===== src/rtl/shift_add_multiplier_pkg.sv =====
// Shared definitions for the shift-and-add multiplier: default operand width
// and the FSM state encoding.
package shift_add_multiplier_pkg;

    // Default quotient/divisor width.
    localparam int QW_DEFAULT = 6;

    // FSM state encoding.
    localparam logic [1:0] ST_IDLE = 2'd0;
    localparam logic [1:0] ST_MUL  = 2'd1;
    localparam logic [1:0] ST_DONE = 2'd2;

    // An operation is in progress whenever the FSM is away from IDLE.
    function automatic logic state_busy(input logic [1:0] st);
        return (st != ST_IDLE);
    endfunction

endpackage


===== src/rtl/shift_add_multiplier.sv =====
// Sequential shift-and-add multiplier: rebuilds dividend = quotient*divisor+rem
// one multiplier bit per cycle, flags overflow of the 2*QW-bit result and flags
// operand sets that could not have come from a legal division (rem >= divisor).
module shift_add_multiplier
    import shift_add_multiplier_pkg::*;
#(
    parameter int QW = QW_DEFAULT
) (
    input  logic              clk,
    input  logic              rst,
    input  logic              start,
    input  logic [QW-1:0]     quotient,
    input  logic [QW-1:0]     divisor,
    input  logic [QW:0]       rem,
    output logic [2*QW-1:0]   dividend,
    output logic              ovf,
    output logic              err,
    output logic              busy,
    output logic              done
);

    // Accumulator carries one extra bit so the overflow of the full sum is visible.
    localparam int AW = 2 * QW + 1;
    localparam int CW = $clog2(QW) + 1;

    logic [1:0]    state_r;
    logic          start_d_r;
    logic          armed_r;
    logic [QW-1:0] mult_r;
    logic [AW-1:0] mcand_r;
    logic [AW-1:0] acc_r;
    logic [CW-1:0] cnt_r;
    logic          err_lat_r;

    logic          launch_s;
    logic          last_iter_s;
    logic [AW-1:0] addend_s;
    logic [AW-1:0] acc_next_s;
    logic [1:0]    state_next_s;

    // Launch detection, partial-product adder and next-state decode.
    always_comb begin
        launch_s     = start & ~start_d_r & armed_r & (state_r == ST_IDLE);
        last_iter_s  = (cnt_r == CW'(QW - 1));
        if (mult_r[0]) begin
            addend_s = mcand_r;
        end else begin
            addend_s = {AW{1'b0}};
        end
        acc_next_s   = acc_r + addend_s;
        state_next_s = state_r;
        case (state_r)
            ST_IDLE: begin
                if (launch_s) begin
                    state_next_s = ST_MUL;
                end else begin
                    state_next_s = ST_IDLE;
                end
            end
            ST_MUL: begin
                if (last_iter_s) begin
                    state_next_s = ST_DONE;
                end else begin
                    state_next_s = ST_MUL;
                end
            end
            ST_DONE: state_next_s = ST_IDLE;
            default: state_next_s = ST_IDLE;
        endcase
    end

    // Start edge history; armed_r blocks a start held high out of reset
    // from launching until it has been seen low once.
    always_ff @(posedge clk) begin
        if (rst) begin
            start_d_r <= 1'b0;
            armed_r   <= 1'b0;
        end else begin
            start_d_r <= start;
            if (!start) begin
                armed_r <= 1'b1;
            end else begin
                armed_r <= armed_r;
            end
        end
    end

    // FSM state and iterative datapath; operands are captured once at launch.
    always_ff @(posedge clk) begin
        if (rst) begin
            state_r   <= ST_IDLE;
            mult_r    <= {QW{1'b0}};
            mcand_r   <= {AW{1'b0}};
            acc_r     <= {AW{1'b0}};
            cnt_r     <= {CW{1'b0}};
            err_lat_r <= 1'b0;
        end else begin
            state_r <= state_next_s;
            case (state_r)
                ST_IDLE: begin
                    if (launch_s) begin
                        mult_r    <= quotient;
                        mcand_r   <= {{(AW - QW){1'b0}}, divisor};
                        acc_r     <= {{(AW - QW - 1){1'b0}}, rem};
                        cnt_r     <= {CW{1'b0}};
                        err_lat_r <= ({1'b0, divisor} <= rem);
                    end else begin
                        mult_r    <= mult_r;
                        mcand_r   <= mcand_r;
                        acc_r     <= acc_r;
                        cnt_r     <= cnt_r;
                        err_lat_r <= err_lat_r;
                    end
                end
                ST_MUL: begin
                    acc_r   <= acc_next_s;
                    mult_r  <= {1'b0, mult_r[QW-1:1]};
                    mcand_r <= {mcand_r[AW-2:0], 1'b0};
                    cnt_r   <= cnt_r + CW'(1);
                end
                ST_DONE: begin
                    acc_r <= acc_r;
                end
                default: begin
                    acc_r <= acc_r;
                end
            endcase
        end
    end

    // Registered outputs; result and flags change only when entering DONE.
    always_ff @(posedge clk) begin
        if (rst) begin
            dividend <= {(2 * QW){1'b0}};
            ovf      <= 1'b0;
            err      <= 1'b0;
            busy     <= 1'b0;
            done     <= 1'b0;
        end else begin
            busy <= state_busy(state_next_s);
            done <= (state_next_s == ST_DONE);
            if ((state_r == ST_MUL) && last_iter_s) begin
                dividend <= acc_next_s[2*QW-1:0];
                ovf      <= acc_next_s[2*QW];
                err      <= err_lat_r;
            end else begin
                dividend <= dividend;
                ovf      <= ovf;
                err      <= err;
            end
        end
    end

endmodule


===== config.mk =====
export PLATFORM = asap7
export DESIGN_NAME = shift_add_multiplier
export DESIGN_NICKNAME = d
export VERILOG_FILES = /design/src/rtl/shift_add_multiplier_pkg.sv /design/src/rtl/shift_add_multiplier.sv
export SDC_FILE = /design/constraint.sdc
export NUM_CORES = 1
export LEC_CHECK = 0
export ABC_AREA = 1
export BUFFER_PORTS_ARGS = -buffer_cell BUFx2_ASAP7_75t_R
export CORE_ASPECT_RATIO = 1.1
export CORE_MARGIN = 1.5
export CORE_UTILIZATION = 35
export CORNER = BC
export CTS_CLUSTER_SIZE = 20
export DETAILED_ROUTE_END_ITERATION = 8
export HOLD_SLACK_MARGIN = 6.0
export PLACE_DENSITY = 0.61
export SYNTH_ARGS = -nofsm -noshare
export SYNTH_HDL_FRONTEND = slang
export SYNTH_SLANG_ARGS = --single-unit

===== constraint.sdc =====
# times in ps, capacitances in fF
create_clock -name clk -period 245 [get_ports clk]
set_input_delay 12.25 -clock clk [delete_from_list [all_inputs] [get_ports clk]]
set_output_delay 12.25 -clock clk [all_outputs]
set_load 2 [all_outputs]

=== Word-level counts from Yosys, hierarchy flattened ===
Index checks and enable logic that the tools add are counted.

* Register bits: 57
* Logic and storage cells: 42
* Input bits: 22
* Output and inout port bits: 16

* Multiplexer cells: 12
* $lt $le $gt $ge: 1
* Add/sub/neg operators: 2
* Reduce and logical (&&, ||, !) cells: 6
* Equality and inequality tests: 4
* Bitwise operators: 4

{| class="wikitable"
|+ Operator list
! operator !! number
|-
| 13-bit case mux with 2 select lines || 2
|-
| 13-bit two-way mux || 3
|-
| 13-bit adder || 1
|-
| 6-bit case mux with 2 select lines || 1
|-
| 4-bit case mux with 2 select lines || 1
|-
| 6-bit by 7-bit <= comparator with 1-bit output || 1
|-
| 6-bit two-way mux || 1
|-
| 4-bit by 1-bit adder with 4-bit output (second input constant) || 1
|-
| 4-bit by 3-bit equality test with 1-bit output (second input constant) || 1
|-
| 4-bit two-way mux || 1
|-
| 2-bit case mux with 2 select lines || 1
|-
| 2-bit AND reduction || 2
|-
| 2-bit nonzero test || 2
|-
| 1-bit bitwise AND || 3
|-
| 2-bit by 1-bit equality test with 1-bit output (second input constant) || 1
|-
| 2-bit equality test (second input constant) || 1
|-
| 2-bit logical NOT || 1
|-
| 2-bit two-way mux || 1
|-
| 2-bit != test (second input constant) || 1
|-
| 1-bit logical AND || 1
|-
| 1-bit two-way mux || 1
|-
| 1-bit inverter || 1
|}

=== Logic depth before layout (Yosys ltp) ===
Gate-level depths: netlist of run 1.

* Depth in word-level cells: 7
* Gate-level depth with buffers: 14
* Depth with buffers taken out: 11

=== Worst setup path after synthesis of run 1 ===
OpenSTA, ideal clock, no wires.

* Kind: reg-to-reg
* Start: register mult_r[0]
* End: register acc_r[8]
* Clock period less this slack: 253.6 ps
* Path slack: -8.6 ps
* Setup time: 14.0 ps
* Required time: 231.0 ps
* Path buffers: 3
* Arrival time: 239.6 ps
* Cell stages (with the launch flop): 14
* Path through: DFFHQNx1 -> BUFx6f -> BUFx12f -> BUFx12f -> NOR2x1 -> INVx1 -> FAx1 -> NAND3x1 -> OAI21x1 -> NAND2x2 -> NAND2x2 -> XOR2x1 -> OR2x2 -> AOI21x1

* Cells in the longest elaborated chain, start to end: 3

{| class="wikitable"
|+ Ends and longest elaborated chain
! what !! RTL line !! source
|-
| start, declared || shift_add_multiplier.sv:29 || <nowiki>logic [QW-1:0] mult_r;</nowiki>
|-
| start signal, assigned || shift_add_multiplier.sv:92 || <nowiki>mult_r <= {QW{1'b0}};</nowiki>
|-
| start signal, assigned || shift_add_multiplier.sv:102 || <nowiki>mult_r <= quotient;</nowiki>
|-
| start signal, assigned || shift_add_multiplier.sv:108 || <nowiki>mult_r <= mult_r;</nowiki>
|-
| 13-bit two-way mux || shift_add_multiplier.sv:45 || <nowiki>if (mult_r[0]) begin</nowiki>
|-
| 13-bit adder || shift_add_multiplier.sv:50 || <nowiki>acc_next_s = acc_r + addend_s;</nowiki>
|-
| 13-bit case mux with 2 select lines || shift_add_multiplier.sv:99 || <nowiki>case (state_r)</nowiki>
|-
| end signal, assigned || shift_add_multiplier.sv:94 || <nowiki>acc_r <= {AW{1'b0}};</nowiki>
|-
| end signal, assigned || shift_add_multiplier.sv:104 || <nowiki>acc_r <= {{(AW - QW - 1){1'b0}}, rem};</nowiki>
|-
| end signal, assigned || shift_add_multiplier.sv:110 || <nowiki>acc_r <= acc_r;</nowiki>
|-
| end, declared || shift_add_multiplier.sv:31 || <nowiki>logic [AW-1:0] acc_r;</nowiki>
|}

No other way between the ends.
A chain may end at the register's enable or synchronous reset.

=== Final worst setup path of run 1 ===
Same ends and word-level chain as after synthesis.

==> metrics.md, run 1 <==
| Metric | Value |
|---|---|
| Ant diodes | 0 |
| Die height | approximately 16 µm |
| Io pins | 38 |
| Drc violations | 0 |
| Post-layout min period | 237 ps |
| CP Class | reg -> reg |
| Worst r2r path cells | 11 |
| P per Cell Area | between 10,000 and 15,000 nW/µm² |
| DIE WIDTH | 15.0 µm |
| Status | finished, final reports clean |
| Root buffer cell | BUFx4 |
| #FFs+latches synth | 56 |
| Mean Syn Cell Area | 0.119 µm² |
| Final Instance Area | approximately 64 µm² |
| Avg WL per Cell | 1.71 µm |
| Final setup fails | 0 |
| Critical Path AT | 273 ps |
| Fin Hold WS | 7.98 ps |
| Final Skew | 3.74 ps |
| Worst min path class | in -> reg |
| Cell mode on critical path | NAND2x2 |
| Crit Path Max Fanout | 14 |
| Worst reg2reg startpoint | mult_r[0] |
| Top layer in use | M5 |
| Area share of the largest cell type after synthesis | 29.3% |
| Critical path capture point type | flop |
| Post-cts sizing count | 0 |
| LEAKAGE | 40.5 nW |
| Max Clk Rate | 4220 MHz |
| Cells after Synth | 469 |
| DRT antenna net count | 0 |
| Starting Density | 35.9% |
| Flop2flop setup slack | 8 ps |
| Area of the mapped netlist | approximately 56 µm² |
| Die area | roughly 240 µm² |
| Fin. max-slew vios | 0 |
| Max-Cap Viols | 0 |
| Critical Path, Cell by Cell | BUFx6f -> NOR2x2 -> NAND2x2 -> FAx1 -> NAND3x1 -> OAI21x1 -> NAND2x2 -> NAND2x2 -> XOR2x1 -> OR2x2 -> AOI21x1 |
| Largest net degree at the start of global routing | 26 |
| DR vias/cell | 6.15 |
| Fill cell count | 802 |
| Nets | ~560 |
| Unrepaired setup endpoints after global routing | false |
| GR Overflow Total | 0 |
| Worst-margin pin slew | about 100 ps |
| Max incr delay on CP | about 42 ps |
| M4 wire len | about 65 µm |
| Synth area leader | DFFHQNx1 |
| Startpoint types | flop |
| Share of cells above drive strength 1 | 35.4% |
| Drt total wl | 1080 µm |
| Peak supply drop | ~3.8 mV |
| Max clock buf depth | 2 |
| M3 WL post-DR | 578 µm |
| Detail Placement HPWL | 881 µm |
| GR Util All Layers | 5.54% |
| Number of global-route vias before repair | 3,754 |
| Clk Latency, worst-skew pair | 47 ps |
| Syn. warnings | 1 |
| Synth area leaders | DFFHQNx1 (29%), NOR2x1 (7.5%), AOI21x1 (7.1%) |
| Vias post-DR | slightly below 4,000 |
| Post-placement cell area | 60.4 µm² |
| H-tree depth | 2 |
| CTS Buf Count | 5 |
| Final Worst Setup Slack | 8.11 ps |
| Number of distinct library cells after synthesis | 34 |
| Synth Net Count | 492 |
| M2 WL | 414 µm |
| IO Port Bufs | 37 |
| Clock-pin transition on the worst setup and hold timing paths | 24 ps |
| CTS tree | done |
| Critical-path top delay cell | DFFHQNx1 |
| End point of the critical path | acc_r[8] |
| Required @ worst endpoint | 281 ps |
| First drt pass iteration count | 3 |
| Pre-CTS setup slack | 11.8 ps |
| Row count | 48 |
| Final hold vios | 0 |
| Reg2reg end | acc_r[8] |
| Slew margin rel. | 67.3% |
| First-pass GRT wire length | 1770 µm |
| Core area | 155 µm² |
| CP startpoint | mult_r[0] |
| Register area share after synthesis | 29.3% |
| First DRT Iteration DRCs | 55 |
| Crit share post-route | a little over nine tenths |
| Layout area overhead | 14.9% |
| Clk sinks | 56 |
| Placer Congestion | 0.571 |
[placed cells by master, fill, tap and decap left out, drive strengths merged, types with 6 or more instances in the layout]
master  instances
NAND2          46
BUF            87
AND2           23
NOR2           53
OAI21          29
XOR2           21
AND3            6
OA21           35
AO32           12
NOR3            8
AOI21          34
AO22            6
DFFHQN         56
INV            83
AO21           21
[worst max-delay path, delay by kind of cell, from the launching register on]
| kind | cells | cell delay, ps |
|---|---|---|
| simple gates | 6 | 90 |
| flops | 1 | 42 |
| compound gates | 2 | 25 |
| fa+ha+maj | 1 | 24 |
| buf+inv | 1 | 21 |
| xor+xnor | 1 | 20 |
[Yosys cell counts]
master,instances
AND2x2,23
AND3x1,6
AND4x1,1
AND5x1,1
AO21x1,21
AO221x1,1
AO22x1,6
AO32x1,12
AOI21x1,34
AOI22x1,2
BUFx12f,2
BUFx2,18
BUFx3,1
BUFx6f,1
DFFHQNx1,56
FAx1,1
INVx1,76
INVx2,5
INVx3,1
NAND2x1,40
NAND2x2,6
NAND3x1,2
NOR2x1,48
NOR2x2,5
NOR3x1,7
NOR3x2,1
OA211x2,3
OA21x2,35
OAI21x1,29
OAI22x1,2
OR2x2,1
XNOR2x2,1
XOR2x1,1
XOR2x2,20
[report_power, final]
group | switching, mW | leakage, nW | internal, mW
registers | 0.0103 | 9.19 | 0.356
logic | 0.0614 | 30.3 | 0.0522
clock network | 0.130 | 1.03 | 0.112
[metrics by stage]
stage / utilization [%] / instances / power [mW] / setup TNS, ps
final: 41.2 / 632 / 0.721 / 0
after detailed placement: 38.9 / 594 / 0.484 / 0
after CTS: 41.2 / 632 / 0.725 / 0
after global placement: 38.9 / 594 / 0.484 / 0
after floorplan: - / 469 / 0.466 / -5.62
after global routing: 41.2 / 632 / 0.740 / 0
[cell families after synthesis]
family / count (synthesis) / synth area share [%]
flops: 56 / 29.3
buf+inv: 104 / 10.3
compound gates: 145 / 28.7
xor+xnor: 22 / 6.36
simple gates: 141 / 24.9
fa+ha+maj: 1 / 0.366
[state kept, by name, summed over array words and instances, names as in the netlist]
name and cells:
acc_r 13, armed_r 1, busy 1, cnt_r 4, dividend 12, err 1, err_lat_r 1, mcand_r 13
mult_r 6, ovf 1, start_d_r 1, state_r 2
[area by class of cell]
class	count	area, µm²	area share [%]
repair buffers	81	6.17	9.63
multi-input cells	309	33.7	52.6
clock inverters	2	0.437	0.683
flip-flops and latches	56	16.3	25.5
clock buffers	6	0.948	1.48
well taps	96	2.80	4.37
inverters	82	3.69	5.76
[routing by layer]
layer | up-vias | GRT usage [%]
M1 | 1634 | -
M2 | 2097 | 11.3
M3 | 130 | 12.3
M4 | 27 | 1.71
M5 | 0 | 1.31
M6 | 0 | 0
M7 | - | 0
[worst min-delay path by stage]
stage          cells past startpoint   endpoint  slack (ps)   start
6_report                           4  acc_r[12]           8     rst
5_1_grt                            4   acc_r[4]           7  rem[4]
4_1_cts                            4   acc_r[2]           7  rem[2]
3_3_place_gp                       3  start_d_r          28   start
3_5_place_dp                       3  start_d_r          29   start
2_1_floorplan                      2  start_d_r          14   start
[timing repair]
item | in CTS | in global routing
hold buffers | 30 | 0
endpoints found under the setup margin | 0 | 0
setup buffers | 0 | 0
hold endpoints to repair | 24 | 0
(Power assumes the default switching activity.)
==> inputs of run 2 (changes only) <==
--- a/config.mk
+++ b/config.mk
@@ -7,14 +7,17 @@
 export LEC_CHECK = 0
 export ABC_AREA = 1
 export BUFFER_PORTS_ARGS = -buffer_cell BUFx2_ASAP7_75t_R
+export CELL_PAD_IN_SITES_DETAIL_PLACEMENT = 0
+export CELL_PAD_IN_SITES_GLOBAL_PLACEMENT = 1
 export CORE_ASPECT_RATIO = 1.1
 export CORE_MARGIN = 1.5
 export CORE_UTILIZATION = 35
 export CORNER = BC
 export CTS_CLUSTER_SIZE = 20
 export DETAILED_ROUTE_END_ITERATION = 8
+export GPL_ROUTABILITY_DRIVEN = 0
 export HOLD_SLACK_MARGIN = 6.0
-export PLACE_DENSITY = 0.61
+export PLACE_DENSITY = 0.73
 export SYNTH_ARGS = -nofsm -noshare
 export SYNTH_HDL_FRONTEND = slang
 export SYNTH_SLANG_ARGS = --single-unit
==> metrics.md, run 2 (synthesized netlist as in run 1, its figures left out) <==
| Metric | Value |
|---|---|
| Required @ worst endpoint | 283 ps (was 281 ps) |
| Int Power | 0.542 mW (was 0.520 mW) |
| Fill cell count | 803 (was 802) |
| Peak supply drop | 3.88 mV (was 3.85 mV) |
| Crit Path Max Fanout | 11 (was 14) |
| Die area | 244 µm² (unchanged) |
| CTS Buf Count | 5 (unchanged) |
| Biggest regs | acc_r: 13 flops, mcand_r: 13 flops, dividend: 12 flops (unchanged) |
| Worst min path class | in -> reg (unchanged) |
| Max clock buf depth | 2 (unchanged) |
| Flop pwr share | 50.1% (was 50.8%) |
| LEAKAGE | 41.5 nW (was 40.5 nW) |
| CTS tree | done (unchanged) |
| Crit share post-route | 95.8% (was 96.7%) |
| Critical-path top delay cell | DFFHQNx1 (unchanged) |
| Startpoint types | flop (unchanged) |
| Max incr delay on CP | 45 ps (was 42 ps) |
| Drt total wl | 1130 µm (was 1080 µm) |
| Io pins | 38 (unchanged) |
| Net Switching | 0.191 mW (was 0.201 mW) |
| Post-placement cell area | 60.3 µm² (was 60.4 µm²) |
| Unrepaired setup endpoints after global routing | false (unchanged) |
| Vias post-DR | 3,910 (was 3,888) |
| Cell mode on critical path | NAND2x2 (unchanged) |
| GR Util All Layers | 5.82% (was 5.54%) |
| Core area | 155 µm² (unchanged) |
| Avg WL per Cell | 1.78 µm (was 1.71 µm) |
| Final hold vios | 0 (unchanged) |
| CP Class | reg -> reg (unchanged) |
| Final Instance Area | 64.3 µm² (was 64.0 µm²) |
| Critical path capture point type | flop (unchanged) |
| Worst-margin pin slew | 85.8 ps (was 105 ps) |
| Clk sinks | 56 (unchanged) |
| Post-layout min period | 235 ps (was 237 ps) |
| Slew margin rel. | 73.2% (was 67.3%) |
| Number of global-route vias before repair | 3,810 (was 3,754) |
| Clock power frac | 34.3% (was 33.5%) |
| Die height | 16.2 µm (unchanged) |
| Critical Path AT | 273 ps (about the same) |
| Detail Placement HPWL | 897 µm (was 881 µm) |
| First drt pass iteration count | 2 (was 3) |
| Ant diodes | 0 (unchanged) |
| Root buffer cell | BUFx4 (unchanged) |
| Share of cells above drive strength 1 | 35.9% (was 35.4%) |
| Largest net degree at the start of global routing | 34 (was 26) |
| Hold Path Origin | rem[3] (was rst) |
| Row count | 48 (unchanged) |
| Status | finished, final reports clean (unchanged) |
| Reg area | 16.3 µm² (unchanged) |
| Max Clk Rate | 4260 MHz (was 4220 MHz) |
| Critical Path, Cell by Cell | BUFx6f -> NOR2x1 -> INVx1 -> FAx1 -> NAND3x1 -> OAI21x1 -> NAND2x2 -> NAND2x2 -> XOR2x1 -> OR2x2 -> AOI21x1 (was BUFx6f -> NOR2x2 -> NAND2x2 -> FAx1 -> NAND3x1 -> OAI21x1 -> NAND2x2 -> NAND2x2 -> XOR2x1 -> OR2x2 -> AOI21x1) |
| Most common cell after layout, fill and taps aside | INVx1 (unchanged) |
| CP startpoint | mult_r[0] (unchanged) |
| Fin Hold WS | 8.06 ps (was 7.98 ps) |
| Clock-pin transition on the worst setup and hold timing paths | 23 ps (was 24 ps) |
| GR Overflow Total | 0 (unchanged) |
| Final Skew | 3.70 ps (was 3.74 ps) |
| Max-Cap Viols | 0 (unchanged) |
| Worst reg2reg startpoint | mult_r[0] (unchanged) |
| Clk Latency, worst-skew pair | 47 ps (about the same) |
| Nets | 560 (was 558) |
| First DRT Iteration DRCs | 32 (was 55) |
| Commonest non-fill, non-tap cells in the layout | INVx1 (76), BUFx2 (66), DFFHQNx1 (56) (was INVx1 (76), BUFx2 (67), DFFHQNx1 (56)) |
| DIE WIDTH | 15.0 µm (unchanged) |
| H-tree depth | 2 (unchanged) |
| DRT antenna net count | 0 (unchanged) |
| Drc violations | 0 (unchanged) |
| P per Cell Area | 11,400 nW/µm² (was 11,300 nW/µm²) |
| Switching share of power | 26.1% (was 27.9%) |
| DR vias/cell | 6.17 (was 6.15) |
| Starting Density | 35.9% (unchanged) |
| Final setup fails | 0 (unchanged) |
| Area of the multi-input gates | 33.8 µm² (was 33.7 µm²) |
| First-pass GRT wire length | 1840 µm (was 1770 µm) |
| Layout area overhead | 15.4% (was 14.9%) |
| Fin. max-slew vios | 0 (unchanged) |
| Comb power frac | 15.6% (was 15.7%) |
| IO Port Bufs | 37 (unchanged) |
## run 2: layout make-up
type	instances	area share (%)
Sequential cell	56	25.4
Multi-Input combinational cell	309	52.5
Clock buffer	7	1.84
Inverter	82	5.73
Timing Repair Buffer	83	10.1
Tap cell	96	4.35
Clock inverter	1	0.113
## run 2: power groups by stage
| stage | logic (mW) | clock network [mW] | registers [mW] |
|---|---|---|---|
| floorplan | 0.0885 | 0 | 0.378 |
| global placement | 0.102 | 0 | 0.381 |
| detailed placement | 0.103 | 0 | 0.381 |
| CTS | 0.113 | 0.255 | 0.367 |
| global route | 0.121 | 0.264 | 0.368 |
| finish | 0.115 | 0.252 | 0.367 |
## run 2: timing repair
item	4_1_cts	5_1_grt
hold endpoints to repair	22	0
setup buffers	0	6
resized for setup	0	1
hold buffers	29	0
setup endpoints to repair	0	2
## run 2: worst max-delay path: cells and delay by family, from the launching register on
kind | cells | cell delay (ps)
buffers and inverters | 2 | 33
adders and majority gates | 1 | 23
and+or+nand+nor | 5 | 77
xor gates and xnor gates | 1 | 19
AOI/OAI and AO/OA | 2 | 25
DFF | 1 | 45
## run 2: per-stage QoR
step | utilization (%) | std cells | power, mW | setup TNS [ps] | setup WS [ps]
2_1_floorplan | - | 469 | 0.466 | -5.62 | -5.62
3_3_place_gp | 38.8 | 591 | 0.483 | 0 | 12.2
3_5_place_dp | 38.8 | 591 | 0.484 | 0 | 8.51
4_1_cts | 41.0 | 628 | 0.735 | 0 | 8.08
5_1_grt | 41.4 | 634 | 0.753 | 0 | 0.890
6_report | 41.4 | 634 | 0.733 | 0 | 10.3
## run 2: path summary, 6_finish.rpt
kind                            depth (start not counted)  slack [ps]        to
worst min-delay path                                    4           8  acc_r[3]
worst max-delay path                                   11          10  acc_r[8]
worst min register to register                          1          37       err
worst max register to register                         11          10  acc_r[8]
## run 2: routing by layer
layer	share of wire, %	global-route usage (%)	vias to the layer above	wire length (µm)
M4	5.8	1.69	28	66
M1	-	-	1637	-
M5	1.9	1.33	0	22
M3	54	13.0	131	607
M6	0	0	0	0
M2	38	11.8	2114	432
M7	0	0	-	0
==> inputs of run 3 (changes only) <==
--- a/config.mk
+++ b/config.mk
@@ -11,13 +11,14 @@
 export CELL_PAD_IN_SITES_GLOBAL_PLACEMENT = 1
 export CORE_ASPECT_RATIO = 1.1
 export CORE_MARGIN = 1.5
-export CORE_UTILIZATION = 35
+export CORE_UTILIZATION = 43
 export CORNER = BC
 export CTS_CLUSTER_SIZE = 20
 export DETAILED_ROUTE_END_ITERATION = 8
-export GPL_ROUTABILITY_DRIVEN = 0
+export GPL_ROUTABILITY_DRIVEN = 1
 export HOLD_SLACK_MARGIN = 6.0
-export PLACE_DENSITY = 0.73
+export PLACE_DENSITY = 0.85
+export RECOVER_POWER = 50
 export SYNTH_ARGS = -nofsm -noshare
 export SYNTH_HDL_FRONTEND = slang
 export SYNTH_SLANG_ARGS = --single-unit
==> metrics.md, run 3 (synthesized netlist as in run 1, its figures left out) <==
| Metric | Value |
|---|---|
| Placed Cells | 582 (was 591) |
| Final setup fails | 0 (unchanged) |
| Worst min path class | in -> reg (unchanged) |
| Nets | 559 (was 560) |
| Final Instance Area | 63.5 µm² (was 64.3 µm²) |
| DIE WIDTH | 13.9 µm (was 15.0 µm) |
| Pre-CTS setup slack | 9.51 ps (was 8.51 ps) |
| Largest net degree at the start of global routing | 34 (unchanged) |
| DR vias/cell | 6.31 (was 6.17) |
| Status | finished, final reports clean (unchanged) |
| Avg WL per Cell | 1.73 µm (was 1.78 µm) |
| CTS tree | done (unchanged) |
| Drt total wl | 1080 µm (was 1130 µm) |
| Biggest regs | acc_r: 13 flops, mcand_r: 13 flops, dividend: 12 flops (unchanged) |
| DRT antenna net count | 0 (unchanged) |
| Required @ worst endpoint | 278 ps (was 283 ps) |
| H-tree depth | 2 (unchanged) |
| Drc violations | 0 (unchanged) |
| P per Cell Area | 10,900 nW/µm² (was 11,400 nW/µm²) |
| Post-layout min period | 234 ps (was 235 ps) |
| Vias post-DR | 3,929 (was 3,910) |
| Worst-margin pin slew | 95.5 ps (was 85.8 ps) |
| Final Skew | 4.86 ps (was 3.70 ps) |
| Max Clk Rate | 4280 MHz (was 4260 MHz) |
| Placer Congestion | 0.568 |
| Critical Path AT | 267 ps (was 273 ps) |
| Core area | 125 µm² (was 155 µm²) |
| Cell mode on critical path | NAND2x2 (unchanged) |
| First DRT Iteration DRCs | 96 (was 32) |
| Clk sinks | 56 (unchanged) |
| Fin Hold WS | 7.37 ps (was 8.06 ps) |
| Final hold vios | 0 (unchanged) |
| Unrepaired setup endpoints after global routing | false (unchanged) |
| First-pass GRT wire length | 1770 µm (was 1840 µm) |
| Final cell count without fillers | 623 (was 634) |
| Commonest non-fill, non-tap cells in the layout | INVx1 (77), BUFx2 (69), DFFHQNx1 (56) (was INVx1 (76), BUFx2 (66), DFFHQNx1 (56)) |
| Final setup TNS | 0 ps (unchanged) |
| Die area | 207 µm² (was 244 µm²) |
| Number of global-route vias before repair | 3,789 (was 3,810) |
| Crit share post-route | 95.3% (was 95.8%) |
| Layout area overhead | 13.9% (was 15.4%) |
| Max clock buf depth | 2 (unchanged) |
| GR Util All Layers | 6.44% (was 5.82%) |
| Root buffer cell | BUFx4 (unchanged) |
| Critical-path top delay cell | DFFHQNx1 (unchanged) |
| Io pins | 38 (unchanged) |
| Share of cells above drive strength 1 | 35.4% (was 35.9%) |
| Post-placement cell area | 60.0 µm² (was 60.3 µm²) |
| Starting Density | 44.5% (was 35.9%) |
| Max incr delay on CP | 40 ps (was 45 ps) |
| Peak supply drop | 4.71 mV (was 3.88 mV) |
| GR Overflow Total | 0 (unchanged) |
| IO Port Bufs | 37 (unchanged) |
| Row count | 43 (was 48) |
| Crit Path Max Fanout | 12 (was 11) |
| Critical Path, Cell by Cell | BUFx10 -> BUFx3 -> NOR2x1 -> NAND2x1 -> NAND3x1 -> OAI21x1 -> NAND2x2 -> NAND2x2 -> XOR2x1 -> OR2x2 -> AOI21x1 (was BUFx6f -> NOR2x1 -> INVx1 -> FAx1 -> NAND3x1 -> OAI21x1 -> NAND2x2 -> NAND2x2 -> XOR2x1 -> OR2x2 -> AOI21x1) |
| Slew margin rel. | 70.2% (was 73.2%) |
| Startpoint types | flop (unchanged) |
| Final Worst Setup Slack | 11.4 ps (was 10.3 ps) |
| Final Total Pwr | 0.689 mW (was 0.733 mW) |
| CP Class | reg -> reg (unchanged) |
| Most common cell after layout, fill and taps aside | INVx1 (unchanged) |
| Core Util, Final | 50.6% (was 41.4%) |
| Detail Placement HPWL | 845 µm (was 897 µm) |
| Ant diodes | 0 (unchanged) |
| Fin. max-slew vios | 0 (unchanged) |
| Clock-pin transition on the worst setup and hold timing paths | 27 ps (was 23 ps) |
| LEAKAGE | 40.8 nW (was 41.5 nW) |
| Critical path capture point type | flop (unchanged) |
| First drt pass iteration count | 3 (was 2) |
| Die height | 14.9 µm (was 16.2 µm) |
| CTS Buf Count | 5 (unchanged) |
| Clk Latency, worst-skew pair | 47 ps (about the same) |
| Max-Cap Viols | 0 (unchanged) |
run 3: cell type report:
cell class	instances	area [µm²]
Clock buffer	6	0.744
Clock inverter	2	0.219
Fill cell	674	61.9
Inverter	82	3.67
Multi-Input combinational cell	309	33.7
Sequential cell	56	16.3
Tap cell	86	2.51
Timing Repair Buffer	82	6.34
run 3: metal layers:
metal	vias to the layer above	wire length [µm]	share of wire [%]	track usage, %
M1	1636	-	-	-
M2	2112	416	39	13.9
M3	156	571	53	14.0
M4	25	65	6.0	1.50
M5	0	23	2.1	1.54
M6	0	0	0	0
M7	-	0	0	0
run 3: timing repair:
| item | 4_1_cts | 5_1_grt |
|---|---|---|
| setup buffers | 0 | 5 |
| resized for setup | 0 | 1 |
| endpoints found under the hold margin | 24 | 0 |
| hold buffers | 28 | 0 |
| setup endpoints to repair | 0 | 1 |
run 3: where the power goes:
group	internal [mW]	switching [mW]
sequential	0.356	0.0105
combinational	0.0521	0.0620
clock	0.0848	0.123
total	0.493	0.196
run 3: path summary, 6_finish.rpt:
kind | start | to | slack [ps] | cells past startpoint
setup / recovery | mult_r[0] | acc_r[8] | 11 | 11
hold / removal | start | armed_r | 7 | 5
setup reg to reg | mult_r[0] | acc_r[8] | 11 | 11
hold reg to reg | err | err | 37 | 1
run 3: critical path, delay by kind of cell, from the launching register on:
family | cells | cell delay (ps)
AND/OR/NAND/NOR | 6 | 90
buffers and inverters | 2 | 44
flip-flops | 1 | 40
AO/OA/AOI/OAI | 2 | 24
XOR/XNOR | 1 | 20
